$ cat src/rtl/fifo_wr_arbiter.sv
// Round-robin write arbiter: NUM_REQ valid/ready producers share one synchronous FIFO write port.
// Latency: 1 cycle of arbitration in IDLE, then up to MAX_BURST words at one word per cycle.
// Backpressure: fifo_full drops the grant holder's req_ready and stalls; grant and beat count are held.
module fifo_wr_arbiter #(
    parameter int NUM_REQ    = 4,
    parameter int DATA_WIDTH = 8,
    parameter int MAX_BURST  = 4,
    parameter int ID_W       = 2
) (
    input  logic                          clk,
    input  logic                          rst,
    input  logic [NUM_REQ-1:0]            req_valid,
    input  logic [NUM_REQ*DATA_WIDTH-1:0] req_data,
    input  logic [NUM_REQ-1:0]            req_last,
    output logic [NUM_REQ-1:0]            req_ready,
    output logic                          fifo_write_en,
    output logic [DATA_WIDTH-1:0]         fifo_data_in,
    input  logic                          fifo_full,
    output logic [ID_W-1:0]               grant_id,
    output logic                          busy
);

    localparam int                CNT_W          = $clog2(MAX_BURST) + 1;
    localparam logic [CNT_W-1:0]  LAST_BEAT      = CNT_W'(MAX_BURST - 1);
    localparam logic [ID_W-1:0]   RST_LAST_GRANT = ID_W'(NUM_REQ - 1);
    localparam logic [ID_W:0]     NUM_REQ_W      = (ID_W+1)'(NUM_REQ);

    typedef enum logic {
        ST_IDLE  = 1'b0,
        ST_BURST = 1'b1
    } state_t;

    state_t                state_q;
    state_t                state_d;
    logic [ID_W-1:0]       grant_q;
    logic [ID_W-1:0]       grant_d;
    logic [ID_W-1:0]       last_grant_q;
    logic [ID_W-1:0]       last_grant_d;
    logic [CNT_W-1:0]      beat_cnt_q;
    logic [CNT_W-1:0]      beat_cnt_d;
    logic [DATA_WIDTH-1:0] hold_q;

    // Round-robin pick and the grant holder's view of the request bus.
    logic [ID_W-1:0]       pick;
    logic                  pick_vld;
    logic [ID_W:0]         scan_idx;
    logic                  cur_vld;
    logic                  cur_last;
    logic [DATA_WIDTH-1:0] cur_dat;

    // Mux out the valid/last/data of the current grant holder.
    always_comb begin
        cur_vld  = 1'b0;
        cur_last = 1'b0;
        cur_dat  = '0;
        for (int i = 0; i < NUM_REQ; i++) begin
            if (grant_q == ID_W'(i)) begin
                cur_vld  = req_valid[i];
                cur_last = req_last[i];
                cur_dat  = req_data[i*DATA_WIDTH +: DATA_WIDTH];
            end
        end
    end

    // Scan from last_grant+1 upward modulo NUM_REQ; descending k so the nearest valid requester wins.
    always_comb begin
        pick     = last_grant_q;
        pick_vld = 1'b0;
        scan_idx = '0;
        for (int k = NUM_REQ; k >= 1; k--) begin
            scan_idx = {1'b0, last_grant_q} + (ID_W+1)'(k);
            if (scan_idx >= NUM_REQ_W) begin
                scan_idx = scan_idx - NUM_REQ_W;
            end
            for (int i = 0; i < NUM_REQ; i++) begin
                if (scan_idx == (ID_W+1)'(i) && req_valid[i]) begin
                    pick     = ID_W'(i);
                    pick_vld = 1'b1;
                end
            end
        end
    end

    // State register: reset aborts any burst on the next edge.
    always_ff @(posedge clk) begin
        if (rst) begin
            state_q <= ST_IDLE;
        end else begin
            state_q <= state_d;
        end
    end

    // Next-state and arbitration bookkeeping; a beat is exactly a cycle with fifo_write_en high.
    always_comb begin
        state_d      = state_q;
        grant_d      = grant_q;
        last_grant_d = last_grant_q;
        beat_cnt_d   = beat_cnt_q;
        case (state_q)
            ST_IDLE: begin
                if (pick_vld) begin
                    grant_d    = pick;
                    beat_cnt_d = '0;
                    state_d    = ST_BURST;
                end
            end
            ST_BURST: begin
                if (!cur_vld) begin
                    // Grant holder stalled: release, and rotate priority even after zero beats.
                    state_d      = ST_IDLE;
                    last_grant_d = grant_q;
                    beat_cnt_d   = '0;
                end else if (fifo_write_en) begin
                    if (cur_last || beat_cnt_q == LAST_BEAT) begin
                        state_d      = ST_IDLE;
                        last_grant_d = grant_q;
                        beat_cnt_d   = '0;
                    end else begin
                        beat_cnt_d = beat_cnt_q + CNT_W'(1);
                    end
                end
            end
            default: begin
                state_d = ST_IDLE;
            end
        endcase
    end

    // Outputs: only the grant holder sees ready; writes are suppressed while full or in reset.
    always_comb begin
        req_ready     = '0;
        fifo_write_en = 1'b0;
        busy          = (state_q == ST_BURST);
        if (state_q == ST_BURST && !rst) begin
            for (int i = 0; i < NUM_REQ; i++) begin
                if (grant_q == ID_W'(i)) begin
                    req_ready[i] = ~fifo_full;
                end
            end
            fifo_write_en = cur_vld & ~fifo_full;
        end
        fifo_data_in = fifo_write_en ? cur_dat : hold_q;
    end

    // Grant, priority pointer, beat counter and the held copy of the last written word.
    always_ff @(posedge clk) begin
        if (rst) begin
            grant_q      <= '0;
            last_grant_q <= RST_LAST_GRANT;
            beat_cnt_q   <= '0;
            hold_q       <= '0;
        end else begin
            grant_q      <= grant_d;
            last_grant_q <= last_grant_d;
            beat_cnt_q   <= beat_cnt_d;
            if (fifo_write_en) begin
                hold_q <= cur_dat;
            end
        end
    end

    assign grant_id = grant_q;

endmodule

$ cat config.mk
export PLATFORM = asap7
export DESIGN_NAME = fifo_wr_arbiter
export DESIGN_NICKNAME = d
export VERILOG_FILES = /design/src/rtl/fifo_wr_arbiter.sv
export SDC_FILE = /design/constraint.sdc
export NUM_CORES = 1
export LEC_CHECK = 0
export BUFFER_PORTS_ARGS = -buffer_cell BUFx2_ASAP7_75t_R
export CAP_MARGIN = 20
export CORE_MARGIN = 1
export CORE_UTILIZATION = 55
export CORNER = TC
export DETAILED_ROUTE_END_ITERATION = 16
export PLACE_DENSITY = 0.86
export SYNTH_ARGS = -nofsm -noshare
export SYNTH_HDL_FRONTEND = slang
export SYNTH_SLANG_ARGS = --single-unit
$ cat constraint.sdc
# times in ps, capacitances in fF
create_clock -name clk -period 830 [get_ports clk]
set_input_delay 166 -clock clk [delete_from_list [all_inputs] [get_ports clk]]
set_output_delay 166 -clock clk [all_outputs]
set_load 2 [all_outputs]
$ cat asap7_excerpts/config.mk
# From asap7/config.mk (excerpt)
# The design's config.mk overrides what is set with ?=.
export DONT_USE_CELLS          = *x1p*_ASAP7* *xp*_ASAP7*
export DONT_USE_CELLS          += SDF* ICG*
export IO_PLACER_H             ?= M4
export IO_PLACER_V             ?= M5
export MIN_ROUTING_LAYER       ?= M2
export MIN_CLK_ROUTING_LAYER   ?= M4
export MAX_ROUTING_LAYER       ?= M7
$ cat asap7_excerpts/tech.lef
# From asap7/lef/asap7_tech_1x_201209.lef (excerpt)
LAYER M2
  TYPE ROUTING ;
  DIRECTION HORIZONTAL ;
  WIDTH 0.018 ;
  PITCH 0.045 0.036 ;
END M2
LAYER M3
  TYPE ROUTING ;
  DIRECTION VERTICAL ;
  PITCH 0.036 ;
  WIDTH 0.018 ;
END M3
LAYER M4
  TYPE ROUTING ;
  DIRECTION HORIZONTAL ;
  PITCH 0.048 ;
  WIDTH 0.024 ;
END M4
LAYER M5
  TYPE ROUTING ;
  DIRECTION VERTICAL ;
  PITCH 0.048 ;
  WIDTH 0.024 ;
END M5
LAYER M6
  TYPE ROUTING ;
  DIRECTION HORIZONTAL ;
  PITCH 0.064 ;
  WIDTH 0.032 ;
END M6
LAYER M7
  TYPE ROUTING ;
  DIRECTION VERTICAL ;
  PITCH 0.064 ;
  WIDTH 0.032 ;
  TYPE ROUTING ;
  DIRECTION VERTICAL ;
END M7
# From asap7/lef/asap7sc7p5t_28_R_1x_220121a.lef (excerpt)
SITE asap7sc7p5t
  CLASS CORE ;
  SIZE 0.054 BY 0.270 ;
END asap7sc7p5t
$ cat asap7_excerpts/setRC.tcl
# From asap7/setRC.tcl (excerpt)
# Resistance in kohm and capacitance in fF, per um of wire. Final timing uses extracted values instead.
set_layer_rc -layer M2 -resistance 4.62311E-02 -capacitance 1.84542E-01
set_layer_rc -layer M3 -resistance 3.63251E-02 -capacitance 1.53955E-01
set_layer_rc -layer M4 -resistance 2.03083E-02 -capacitance 1.89434E-01
set_layer_rc -layer M5 -resistance 1.93005E-02 -capacitance 1.71593E-01
set_layer_rc -layer M6 -resistance 1.18619E-02 -capacitance 1.76146E-01
set_layer_rc -layer M7 -resistance 1.25311E-02 -capacitance 1.47030E-01
set_wire_rc -signal -resistance 3.23151E-02 -capacitance 1.73323E-01
set_wire_rc -clock -resistance 5.13971E-02 -capacitance 1.44549E-01
$ cat asap7_excerpts/cells.lib
/* Excerpt of the cell library that the flow read, with its values unchanged. It holds, for a
   selection of cell families, the type with the most total area after synthesis (run 1). It also
   covers part of the worst setup path after synthesis (run 1). Delay tables are given for some arcs
   of that path. All files have the units and conditions of the first. Other cells, attributes and
   tables are omitted. */
/* asap7/lib/NLDM/asap7sc7p5t_AO_RVT_TT_nldm_211120.lib.gz */
library (asap7sc7p5t_AO_RVT_TT_nldm_211120) {
  delay_model : table_lookup;
  capacitive_load_unit (1,ff);
  leakage_power_unit : "1pW";
  time_unit : "1ps";
  voltage_unit : "1V";
  nom_temperature : 25;
  nom_voltage : 0.7;
  operating_conditions (PVT_0P7V_25C) {
    process : 1;
    temperature : 25;
    voltage : 0.7;
  }
  cell (AOI211x1_ASAP7_75t_R) {
    area : 0.17496;
    leakage_power () {
      value : 89.8689;
    }
    pin (Y) {
      direction : output;
      function : "(!A1 * !B * !C) + (!A2 * !B * !C)";
      max_capacitance : 46.08;
    }
    pin (A1) {
      direction : input;
      capacitance : 0.821352;
    }
    pin (A2) {
      direction : input;
      capacitance : 0.905058;
    }
    pin (B) {
      direction : input;
      capacitance : 0.880672;
    }
    pin (C) {
      direction : input;
      capacitance : 0.96419;
    }
  }
}
/* asap7/lib/NLDM/asap7sc7p5t_INVBUF_RVT_TT_nldm_220122.lib.gz */
library (asap7sc7p5t_INVBUF_RVT_TT_nldm_211120) {
  lu_table_template (delay_template_7x7_x1) {
    variable_1 : input_net_transition;
    variable_2 : total_output_net_capacitance;
  }
  cell (BUFx3_ASAP7_75t_R) {
    area : 0.08748;
    pin (Y) {
      direction : output;
      function : "A";
      max_capacitance : 92.16;
      timing () {
        related_pin : "A";
        timing_sense : positive_unate;
        timing_type : combinational;
        cell_fall (delay_template_7x7_x1) {
          index_1 ("5, 10, 20, 40, 80, 160, 320");
          index_2 ("1.44, 2.88, 5.76, 11.52, 23.04, 46.08, 92.16");
          values ( \
            "16.6395, 18.8667, 22.6254, 29.2754, 41.9648, 67.0208, 116.975", \
            "18.3329, 20.5664, 24.3236, 30.9962, 43.6936, 68.7655, 118.733", \
            "22.0225, 24.2364, 27.9728, 34.4761, 47.1618, 72.2073, 122.171", \
            "28.2286, 30.5576, 34.4179, 41.1153, 53.6814, 78.6843, 128.637", \
            "36.802, 39.3076, 43.3931, 50.3196, 63.009, 88.0221, 137.98", \
            "48.5232, 51.374, 55.7983, 62.9923, 75.8811, 100.929, 150.946", \
            "64.3952, 67.6884, 72.6856, 80.5673, 93.6845, 118.575, 168.232" \
          );
        }
      }
    }
    pin (A) {
      direction : input;
      capacitance : 0.62959;
    }
  }
}
/* asap7/lib/NLDM/asap7sc7p5t_OA_RVT_TT_nldm_211120.lib.gz */
library (asap7sc7p5t_OA_RVT_TT_nldm_211120) {
  cell (OA211x2_ASAP7_75t_R) {
    area : 0.11664;
    leakage_power () {
      value : 158.446;
    }
    pin (Y) {
      direction : output;
      function : "(A1 * B * C) + (A2 * B * C)";
      max_capacitance : 92.16;
    }
    pin (A1) {
      direction : input;
      capacitance : 0.488092;
    }
    pin (A2) {
      direction : input;
      capacitance : 0.516908;
    }
    pin (B) {
      direction : input;
      capacitance : 0.393812;
    }
    pin (C) {
      direction : input;
      capacitance : 0.404454;
    }
  }
}
/* asap7/lib/NLDM/asap7sc7p5t_SEQ_RVT_TT_nldm_220123.lib */
library (asap7sc7p5t_SEQ_RVT_TT_nldm_220123) {
  cell (DFFHQNx1_ASAP7_75t_R) {
    area : 0.2916;
    leakage_power () {
      value : 229.737;
    }
    pin (QN) {
      direction : output;
      function : "IQN";
      max_capacitance : 46.08;
    }
    pin (CLK) {
      direction : input;
      capacitance : 0.474736;
    }
    pin (D) {
      direction : input;
      capacitance : 0.558822;
    }
    ff (IQN,IQNN) {
      clocked_on : "CLK";
      next_state : "!D";
    }
  }
}
/* asap7/lib/NLDM/asap7sc7p5t_SIMPLE_RVT_TT_nldm_211120.lib.gz */
library (asap7sc7p5t_SIMPLE_RVT_TT_nldm_211120) {
  lu_table_template (delay_template_7x7_x1) {
    variable_1 : input_net_transition;
    variable_2 : total_output_net_capacitance;
  }
  cell (NAND2x1_ASAP7_75t_R) {
    area : 0.08748;
    leakage_power () {
      value : 91.2355;
    }
    pin (Y) {
      direction : output;
      function : "(!A) + (!B)";
      max_capacitance : 46.08;
    }
    pin (A) {
      direction : input;
      capacitance : 0.990183;
    }
    pin (B) {
      direction : input;
      capacitance : 0.990331;
    }
  }
  cell (NOR2x1_ASAP7_75t_R) {
    area : 0.08748;
    leakage_power () {
      value : 82.0628;
    }
    pin (Y) {
      direction : output;
      function : "(!A * !B)";
      max_capacitance : 46.08;
    }
    pin (A) {
      direction : input;
      capacitance : 1.00136;
    }
    pin (B) {
      direction : input;
      capacitance : 1.01718;
    }
  }
  cell (NOR2x2_ASAP7_75t_R) {
    area : 0.1458;
    pin (Y) {
      direction : output;
      function : "(!A * !B)";
      max_capacitance : 92.16;
      timing () {
        related_pin : "A";
        timing_sense : negative_unate;
        timing_type : combinational;
        cell_rise (delay_template_7x7_x1) {
          index_1 ("5, 10, 20, 40, 80, 160, 320");
          index_2 ("1.44, 2.88, 5.76, 11.52, 23.04, 46.08, 92.16");
          values ( \
            "9.42473, 12.3153, 18.0024, 29.2776, 51.7681, 96.7169, 186.599", \
            "10.9319, 13.8412, 19.5567, 30.8409, 53.3391, 98.3042, 188.183", \
            "13.3093, 16.5588, 22.3175, 33.6461, 56.1678, 101.148, 191.059", \
            "16.4824, 20.3832, 27.1956, 38.9716, 61.5099, 106.616, 196.553", \
            "20.5685, 25.7308, 34.2541, 48.2989, 72.3096, 117.356, 207.345", \
            "25.0246, 32.1889, 43.6669, 61.4673, 90.4907, 138.681, 228.939", \
            "29.5983, 39.4457, 55.1439, 79.2723, 115.73, 174.693, 270.315" \
          );
        }
      }
    }
    pin (A) {
      direction : input;
      capacitance : 1.93079;
    }
    pin (B) {
      direction : input;
      capacitance : 2.05083;
    }
  }
}
-- The excerpt's cells in the synthesized netlist (run 1)
- instances and area (cell ; count ; total area (sq um)):
    DFFHQNx1 ; 16 ; 4.666
    OA211x2 ; 20 ; 2.333
    AOI211x1 ; 11 ; 1.925
    NAND2x1 ; 20 ; 1.750
    NOR2x1 ; 20 ; 1.750
    BUFx3 ; 5 ; 0.437
    NOR2x2 ; 3 ; 0.437
    other types (23) ; 105 ; 9.623
    all cells ; 200 ; 22.920

-- Cell delays on the worst setup path before layout (run 1)
OpenSTA, ideal clock, no wires.
- path kind: in2out
- input arrival: 166.0 ps
- arcs (cell ; pins ; edges ; input transition (ps) ; load capacitance (fF) ; cell delay (ps)):
    BUFx3 ; A->Y ; fall->fall ; 0.0 ; 5.91 ; 21.1
    OR3x1 ; B->Y ; fall->fall ; 17.8 ; 3.71 ; 42.9
    OR3x1 ; A->Y ; fall->fall ; 31.4 ; 1.20 ; 35.2
    BUFx6f ; A->Y ; fall->fall ; 15.8 ; 8.55 ; 23.8
    BUFx12f ; A->Y ; fall->fall ; 14.5 ; 12.13 ; 22.3
    NOR2x2 ; A->Y ; fall->rise ; 12.7 ; 2.00 ; 12.7
    AOI21x1 ; B->Y ; rise->fall ; 16.4 ; 2.00 ; 13.7
- data arrival time: 337.7 ps
- data required time: 664.0 ps
- path slack: 326.3 ps

==> results of run 1 <==
critical path, stage by stage, from the launching register on:
cell,delay [ps]
DFFHQNx2,135
AND2x2,55
AOI211x1,30
OR3x1,112
NOR2x1,51
AOI21x1,21
BUFx2,28
layout by cell type (no fill, tap or decap), types with 7 or more instances in the layout:
| master | synthesis | final |
|---|---|---|
| AOI211x1 | 11 | 11 |
| AND3x1 | 7 | 7 |
| AOI21x1 | 11 | 11 |
| OR3x1 | 11 | 11 |
| OA211x2 | 20 | 20 |
| BUFx2 | 5 | 62 |
| DFFHQNx1 | 16 | 15 |
| AO21x1 | 8 | 8 |
| INVx1 | 29 | 29 |
| NOR2x1 | 20 | 20 |
| NAND2x1 | 20 | 20 |
per-layer routing:
metal  up-vias  wire, um  GRT usage
M1         785         -          -
M5           0        31    0.03529
M6           0         0          0
M3          96       201     0.1524
M4          33        42    0.03241
M2         960       176     0.1913
M7           -         0          0
layout make-up:
| cell class | instances | area [sq um] | area share |
|---|---|---|---|
| sequential | 16 | 4.680 | 0.1726 |
| tap | 46 | 1.341 | 0.04946 |
| clock buffer | 4 | 0.2916 | 0.01075 |
| inverter | 30 | 1.414 | 0.05215 |
| multi-input combinational | 139 | 15.08 | 0.5559 |
| timing repair buffer | 59 | 4.316 | 0.1591 |
kinds of logic (layout without fill, tap and decap cells):
family          after synthesis  count (layout)  share of synthesized area
compound gates               59              59                     0.3238
buf+inv                      45              93                     0.1387
flops                        16              16                     0.2036
simple gates                 80              80                     0.3340
state kept, by name (all words and copies together), names as in the netlist:
| register | flops |
|---|---|
| last_grant_q | 2 |
| busy | 1 |
| hold_q | 8 |
| beat_cnt_q | 3 |
| grant_id | 2 |
cells in the mapped netlist (all sizes together):
master / instances / area (sq um)
OR4: 2 / 0.2041
NOR3: 2 / 0.3208
OR5: 1 / 0.1166
AO21: 8 / 0.6998
OR2: 2 / 0.1750
AO221: 1 / 0.1458
NAND2: 20 / 1.750
AND2: 5 / 0.4957
AO211: 1 / 0.2333
AND3: 7 / 0.6124
AO22: 1 / 0.1312
BUF: 15 / 1.764
NAND3: 2 / 0.3208
NOR2: 23 / 2.187
OAI21: 3 / 0.3499
AND4: 5 / 0.5103
AOI21: 11 / 1.283
INV: 30 / 1.414
OA211: 20 / 2.333
OA21: 2 / 0.2041
AOI211: 11 / 1.925
AO32: 1 / 0.1166
DFFHQN: 16 / 4.666
OR3: 11 / 0.9623
worst max-delay path by stage:
stage / end / depth (start not counted)
2_1_floorplan: fifo_data_in[1] / 7
3_3_place_gp: fifo_data_in[7] / 6
3_5_place_dp: fifo_data_in[1] / 6
4_1_cts: fifo_data_in[6] / 6
5_1_grt: fifo_data_in[5] / 6
6_report: fifo_data_in[5] / 6
through the flow:
stage	power (uW)	instances	cell area, sq um	hold WS (ps)
after floorplan	71.93	200	22.92	59.29
after global placement	77.14	290	26.83	61.34
after detailed placement	77.49	290	26.83	61.27
after CTS	88.20	294	27.12	61.32
after global routing	91.46	294	27.12	62.68
final	88.04	294	27.12	60.75
where the power goes:
group          total [uW]  switching [uW]  internal, uW  leakage (uW)
clock network        11.6            6.73          4.91      0.000273
logic                42.0            20.7          21.3        0.0177
registers            34.4            7.89          26.5       0.00360
total                88.0            35.3          52.7        0.0216
==> flow_summary.yaml, run 1 <==
run_status:
  run_status: "finished, final reports clean"
place:
  dp_hpwl_um: 379.8
  io_buffers: 58
  gp_congestion: 0.4995
  dp_slack_ps: 189.6
layout:
  area_growth_pct: 18.32
  diodes: 0
  final_util: 0.6796
  final_nets: 292
  fillers: 227
  drive_gt1_frac: 0.3952
routing:
  drt_pass1_iterations: 4
  drt_iter0_markers: 39
  routed_wl_um: 451
  viasPerCell: 6.374
  drc_errors: 0
  routedWlPerCell_um: 1.534
  num_vias: 1874
  ant_nets: 0
clocking:
  clk_pin_slew_ps: 28
  cts_resized: 0
  clock-sinks: 16
  insertion_delay_ps: 43
  htree_levels: 1
  postCtsHoldBufs: 0
  cts_root_buffer: "BUFx2"
  cts_made_buffers: 3
  clockBufferDepth: 2
  cts_tree: "done"
  postCtsSetupRepairBufs: 0
timing:
  fin_crit_sh: 0.7884
  clock.fmax_mhz: 1528
  max_slew_margin: 0.3353
  finClkSkew_ps: 3.837
  rsz0062_at_grt: "false"
  drv_slew: 0
  hold_viol_final: 0
  setup_tns_ps: 0
  tightestPinTransition_ps: 212.7
  fin_crit_ps: 654.3
  setup_viol: 0
  timing.final.ws_setup_ps: 175.7
logic_synthesis:
  synth_fp_nets: 243
  netlist_area_sq_um: 22.92
  yosysUniqueCellTypes: 30
  yosys_warnings: 1
  syn_area_per_cell_sq_um: 0.1146
  ys_ff_latch: 16
  yosysSeqAreaShare: 0.2036
  syn_inst: 200
global_routing:
  grt_first_pass_wirelength_um: 764
  grt_max_degree: 45
  gr-total-overflow: 0
  grt_pass1_vias: 1774
  gr-usage-all-layers: 0.08370
hold_path:
  hold_depth: 1
  hold_class: "reg -> reg"
  min_to: "hold_q[6]"
  min_from: "hold_q[6]"
worst_setup_path:
  crit_required_ps: 664
  reg2reg_to: "hold_q[3]"
  ff2ff_setup_slack_ps: 396
  rr_startpoint: "grant_id[1]"
  reg2reg_depth: 5
  path_max_fanout: 44
  startpoint: "grant_id[1]"
  endpoint_kind: "output pin"
  crit_path_start_kind: "flip-flop"
  arrival_ps: 488
  worstSetupPathType: "reg -> out"
die:
  core_region_area_sq_um: 39.91
  die_h_um: 8.455
  dieArea_sq_um: 71.49
  start_util: 0.5744
  num_rows: 23
  io_pins: 59
  die_w_um: 8.455
pwr:
  peakVddDrop_mv: 0.8798
  p_leak_uw: 0.02159
  power_density_nw_per_um2: 3246
flow_run:
  drv_cap: 0
Power figures use the tool's default switching activity.
==> inputs of run 2 (changes only) <==
--- a/config.mk
+++ b/config.mk
@@ -5,13 +5,14 @@
 export SDC_FILE = /design/constraint.sdc
 export NUM_CORES = 1
 export LEC_CHECK = 0
+export ABC_AREA = 1
 export BUFFER_PORTS_ARGS = -buffer_cell BUFx2_ASAP7_75t_R
 export CAP_MARGIN = 20
 export CORE_MARGIN = 1
-export CORE_UTILIZATION = 55
+export CORE_UTILIZATION = 50
 export CORNER = TC
 export DETAILED_ROUTE_END_ITERATION = 16
-export PLACE_DENSITY = 0.86
+export PLACE_DENSITY = 0.81
 export SYNTH_ARGS = -nofsm -noshare
 export SYNTH_HDL_FRONTEND = slang
 export SYNTH_SLANG_ARGS = --single-unit
==> constraint.sdc (replaced) <==
# times in ps, capacitances in fF
create_clock -name clk -period 670 [get_ports clk]
set_input_delay 134 -clock clk [delete_from_list [all_inputs] [get_ports clk]]
set_output_delay 134 -clock clk [all_outputs]
set_load 2 [all_outputs]
==> run 2 against run 1 <==
Via count decreased by 9.8%. Clock-buffer cell count unchanged. Wire length shrank 1.3%. Highest routed layer unchanged. Critical endpoint unchanged.
==> flow_summary.yaml, run 2 <==
run_status:
  run_status: "finished, final reports clean"
pwr:
  combPwrFrac: 0.625
  p_switching_uw: 77.88
  clock_power_share: 0.102
  seq_power_share: 0.273
  peakVddDrop_mv: 2.363
  cell_internal_pwr_uw: 81.66
  switching_share: 0.4881
  p_leak_uw: 0.02089
  power_density_nw_per_um2: 6359
routing:
  num_vias: 1690
  routedWlPerCell_um: 1.642
  dr_wl_m3_um: 180
  m4_length_um: 74
  ant_nets: 0
  drc_errors: 0
  drt-m2-wl_um: 177
  drt_iter0_markers: 26
  viasPerCell: 6.236
  drt_pass1_iterations: 2
  routed_wl_um: 445
clocking:
  cts_tree: "done"
  clockBufferDepth: 2
  insertion_delay_ps: 44
  clk_pin_slew_ps: 29
  cts_made_buffers: 3
  clock-sinks: 16
  postCtsHoldBufs: 0
  postCtsSetupRepairBufs: 0
  htree_levels: 1
  cts_root_buffer: "BUFx2"
  cts_resized: 0
global_routing:
  gr-usage-all-layers: 0.08063
  grt_max_degree: 20
  gr-total-overflow: 0
  grt_first_pass_wirelength_um: 721
  grt_pass1_vias: 1588
die:
  start_util: 0.5086
  num_rows: 23
  io_pins: 59
  dieArea_sq_um: 68.72
  die_w_um: 8.290
  die_h_um: 8.290
  core_region_area_sq_um: 38.90
place:
  gp_congestion: 0.5357
  dp_slack_ps: 186.0
  io_buffers: 58
  dp_hpwl_um: 369.6
layout:
  drive_gt1_frac: 0.3867
  final_nets: 269
  largest_reg_flops: 8
  largest-register: "hold_q"
  mostFrequentLayoutCell: "BUFx2"
  area_growth_pct: 26.82
  diodes: 0
  multi_input_area_sq_um: 13.33
  reg_top3: "hold_q x8, beat_cnt_q x3"
  fillers: 226
  seqCellArea_sq_um: 4.666
  final_cell_mix: "BUFx2, INVx1, OAI21x1"
worst_setup_path:
  path_max_fanout: 14
  arrival_ps: 386
  endpoint_kind: "output pin"
  worstSetupPathType: "reg -> out"
  crit_path_start_kind: "flip-flop"
  crit_required_ps: 536
timing:
  rsz0062_at_grt: "false"
  fin_crit_ps: 520.4
  hold_viol_final: 0
  finClkSkew_ps: 3.019
  fin_crit_sh: 0.7767
  timing.final.ws_setup_ps: 149.6
  tightestPinTransition_ps: 119.6
  max_slew_margin: 0.6262
  setup_viol: 0
  setup_tns_ps: 0
  drv_slew: 0
  clock.fmax_mhz: 1922
logic_synthesis:
  netlist_area_sq_um: 19.79
  yosysUniqueCellTypes: 26
  yosys-top-cells-count: "INVx1, OAI21x1, DFFHQNx1"
  async_reset_ff_frac: 0
  ys_ff_latch: 16
  yosys_warnings: 1
  yosysTopAreaCell: "DFFHQNx1"
  yosysSeqAreaShare: 0.2358
  synthFlopType: "DFFHQNx1"
  synth_area_leaders: "DFFHQNx1, OAI21x1, OAI22x1"
  synth_fp_nets: 214
  synth_top_cell_area_share: 0.2358
  syn_area_per_cell_sq_um: 0.1157
  syn_inst: 171
flow_run:
  drv_cap: 0
hold_path:
  hold_class: "reg -> reg"
-- run 2: layout make-up --
type	instances	area share
clock buffer	4	0.01336
inverter	26	0.04765
multi-input combinational	121	0.5311
sequential	16	0.1859
tap	46	0.05346
timing repair buffer	58	0.1685
-- run 2: per-stage QoR --
stage               instance area [sq um]  total power (uW)  cells  utilization  hold slack, ps
finish                              25.09             159.6    271       0.6451           68.95
detailed placement                  24.76             144.6    267       0.6364           69.28
CTS                                 25.09             159.9    271       0.6451           68.89
floorplan                           19.79             130.8    171            -           66.14
global placement                    24.76             143.9    267       0.6364           68.88
global route                        25.09             166.1    271       0.6451           70.39
-- run 2: power by group through the flow --
stage                     Clock [uW]  Sequential (uW)  Combinational [uW]
after floorplan                    0             41.7                89.1
after global placement             0             44.8                99.1
after detailed placement           0             44.9                99.6
after CTS                       16.4             43.5                99.9
after global routing            17.1             44.0                 105
final                           16.4             43.5                99.7
-- run 2: worst max-delay path, stage by stage, from the launching register on --
cell and delay (ps):
DFFHQNx1 80, NAND2x1 57, OA21x2 43, AOI22x1 57, NAND2x2 47, OAI21x1 28
BUFx2 27
-- run 2: kinds of logic after synthesis --
group                  share of synthesized area
buffers and inverters                    0.09064
AND/OR/NAND/NOR                           0.2852
XOR/XNOR                                0.008106
AO/OA/AOI/OAI                             0.3803
flip-flops                                0.2358
-- run 2: metal layers --
layer / up-vias / track usage / share of wire
M7: - / 0 / 0
M1: 696 / - / -
M6: 0 / 0 / 0
M3: 114 / 0.1396 / 0.40
M4: 20 / 0.03049 / 0.17
M2: 860 / 0.2063 / 0.40
M5: 0 / 0.01858 / 0.029
-- run 2: final timing paths --
| path | to | depth (start not counted) | startpoint | slack (ps) |
|---|---|---|---|---|
| max | fifo_data_in[5] | 6 | grant_id[1] | 150 |
| min | beat_cnt_q[2] | 2 | beat_cnt_q[2] | 69 |
| max reg2reg | last_grant_q[0] | 7 | grant_id[1] | 304 |
| min reg2reg | beat_cnt_q[2] | 2 | beat_cnt_q[2] | 69 |
==> inputs of run 3 (changes only) <==
--- a/config.mk
+++ b/config.mk
@@ -5,14 +5,14 @@
 export SDC_FILE = /design/constraint.sdc
 export NUM_CORES = 1
 export LEC_CHECK = 0
-export ABC_AREA = 1
+export ABC_AREA = 0
 export BUFFER_PORTS_ARGS = -buffer_cell BUFx2_ASAP7_75t_R
 export CAP_MARGIN = 20
 export CORE_MARGIN = 1
-export CORE_UTILIZATION = 50
+export CORE_UTILIZATION = 52
 export CORNER = TC
 export DETAILED_ROUTE_END_ITERATION = 16
-export PLACE_DENSITY = 0.81
+export PLACE_DENSITY = 0.82
 export SYNTH_ARGS = -nofsm -noshare
 export SYNTH_HDL_FRONTEND = slang
 export SYNTH_SLANG_ARGS = --single-unit
==> constraint.sdc (replaced) <==
# times in ps, capacitances in fF
create_clock -name clk -period 540 [get_ports clk]
set_input_delay 108 -clock clk [delete_from_list [all_inputs] [get_ports clk]]
set_output_delay 108 -clock clk [all_outputs]
set_load 2 [all_outputs]
==> run 3 against run 2 <==
Non-clock buffer count rose by 4. Via count is 12% higher. Global-route usage is 0.40 points lower. Cell count is 10% higher. Sequential share of layout area is 1.6 points lower. Clock skew up 0.78 ps. Sequential power is 9.0% higher. Critical path depth is 1 higher. Worst hold slack worse by 7.7 ps. Register-to-register slack worse by 82 ps. Combinational power decreased by 29%. Core utilization decreased by 0.13 points.
==> flow_summary.yaml, run 3 (same netlist as run 1, synthesis figures left out) <==
timing:
  finClkSkew_ps: 3.795
  clock.fmax_mhz: 2087
  setup_tns_ps: 0
  tightestPinTransition_ps: 100.4
  fin_crit_ps: 479.1
  max_slew_margin: 0.6862
  rsz0062_at_grt: "false"
  hold_viol_final: 0
  timing.final.ws_setup_ps: 60.87
  hold_ws_ps: 61.22
  fin_crit_sh: 0.8873
  setup_viol: 0
  drv_slew: 0
pwr:
  peakVddDrop_mv: 1.167
  p_switching_uw: 55.62
  p_leak_uw: 0.02203
  clock_power_share: 0.149
  combPwrFrac: 0.508
  seq_power_share: 0.343
  switching_share: 0.4022
  cell_internal_pwr_uw: 82.65
  power_density_nw_per_um2: 5032
place:
  dp_hpwl_um: 375.5
  io_buffers: 58
  place_area_sq_um: 27.15
  post-place-cells: 295
  dp_slack_ps: 94.34
  gp_congestion: 0.5051
clocking:
  postCtsSetupRepairBufs: 0
  clock-sinks: 16
  insertion_delay_ps: 45
  cts_made_buffers: 3
  cts_tree: "done"
  postCtsHoldBufs: 0
  clk_pin_slew_ps: 30
  clockBufferDepth: 2
  cts_root_buffer: "BUFx2"
  cts_resized: 0
  htree_levels: 1
layout:
  final_cells: 299
  largest-register: "hold_q"
  fillers: 249
  reg_top3: "hold_q x8, beat_cnt_q x3"
  diodes: 0
  final_nets: 295
  stdcell_area_sq_um: 27.48
  mostFrequentLayoutCell: "BUFx2"
  drive_gt1_frac: 0.4024
  seqCellArea_sq_um: 4.680
  final_cell_mix: "BUFx2, INVx1, NAND2x1, OA211x2, NOR2x1"
  largest_reg_flops: 8
  area_growth_pct: 19.91
  multi_input_area_sq_um: 15.08
worst_setup_path:
  crit_family: "simple AND/OR/NAND/NOR gates"
  cp_cell_sequence: "AND2x4, AOI211x1, OR3x1, BUFx3, NOR2x1, AOI21x1, BUFx2"
  worstSetupPathType: "reg -> out"
  endpoint_kind: "output pin"
  arrival_ps: 371
  crit_slowest_cell: "DFFHQNx2"
  reg2reg_depth: 6
  crit_required_ps: 432
  cpPeakStageDelay_ps: 99
  crit_cells: 7
  crit_buf_inv: 2
  crit_path_start_kind: "flip-flop"
  ff2ff_setup_slack_ps: 223
  path_max_fanout: 25
routing:
  drt_pass1_iterations: 2
  dr_wl_m3_um: 194
  num_vias: 1888
  viasPerCell: 6.314
  routedWlPerCell_um: 1.518
  ant_nets: 0
  drt-m2-wl_um: 171
  routed_wl_um: 454
  drt_iter0_markers: 42
  drc_errors: 0
  top_layer_used: "M5"
  m4_length_um: 48
global_routing:
  gr-total-overflow: 0
  grt_pass1_vias: 1739
  gr-usage-all-layers: 0.07664
  grt_first_pass_wirelength_um: 751
  grt_max_degree: 32
die:
  num_rows: 24
  die_w_um: 8.639
  die_h_um: 8.639
  start_util: 0.5369
  dieArea_sq_um: 74.63
  core_region_area_sq_um: 42.69
  io_pins: 59
run_status:
  run_status: "finished, final reports clean"
flow_run:
  drv_cap: 0
hold_path:
  hold_depth: 1
  hold_class: "reg -> reg"
==> run 3: cell types whose count changed in the layout (fill, tap and decap cells not counted), sizes merged, moves of 9 or more <==
cell and change:
OAI21 -21, OA211 +20, NOR2 +13, AOI211 +10
NAND2 +10, OAI22 -9
==> run 3: metal layers <==
layer	GRT usage	up-vias
M1	-	791
M2	0.1661	933
M3	0.1338	121
M4	0.02940	43
M5	0.04846	0
M6	0	0
M7	0	-
==> run 3: final timing paths <==
check | from | to
max | grant_id[1] | fifo_data_in[5]
min | hold_q[1] | hold_q[1]
max reg2reg | grant_id[1] | hold_q[3]
min reg2reg | hold_q[1] | hold_q[1]
==> run 3: per-stage QoR <==
step / util / total power [uW]
finish: 0.6438 / 138.3
global placement: 0.6359 / 118.9
floorplan: - / 110.5
global route: 0.6438 / 143.5
CTS: 0.6438 / 138.7
detailed placement: 0.6359 / 119.4
==> run 3: final cells by class <==
type / count / area share
flip-flops and latches: 16 / 0.1703
well taps: 48 / 0.05093
clock buffers: 4 / 0.01220
repair buffers: 62 / 0.1666
multi-input cells: 139 / 0.5485
inverters: 30 / 0.05146
==> run 3: power by group through the flow <==
stage / sequential (uW) / clock (uW) / combinational, uW
2_1_floorplan: 44.9 / 0 / 65.7
3_3_place_gp: 49.0 / 0 / 69.9
3_5_place_dp: 48.8 / 0 / 70.5
4_1_cts: 47.4 / 20.7 / 70.6
5_1_grt: 47.8 / 21.7 / 74.0
6_report: 47.4 / 20.6 / 70.3
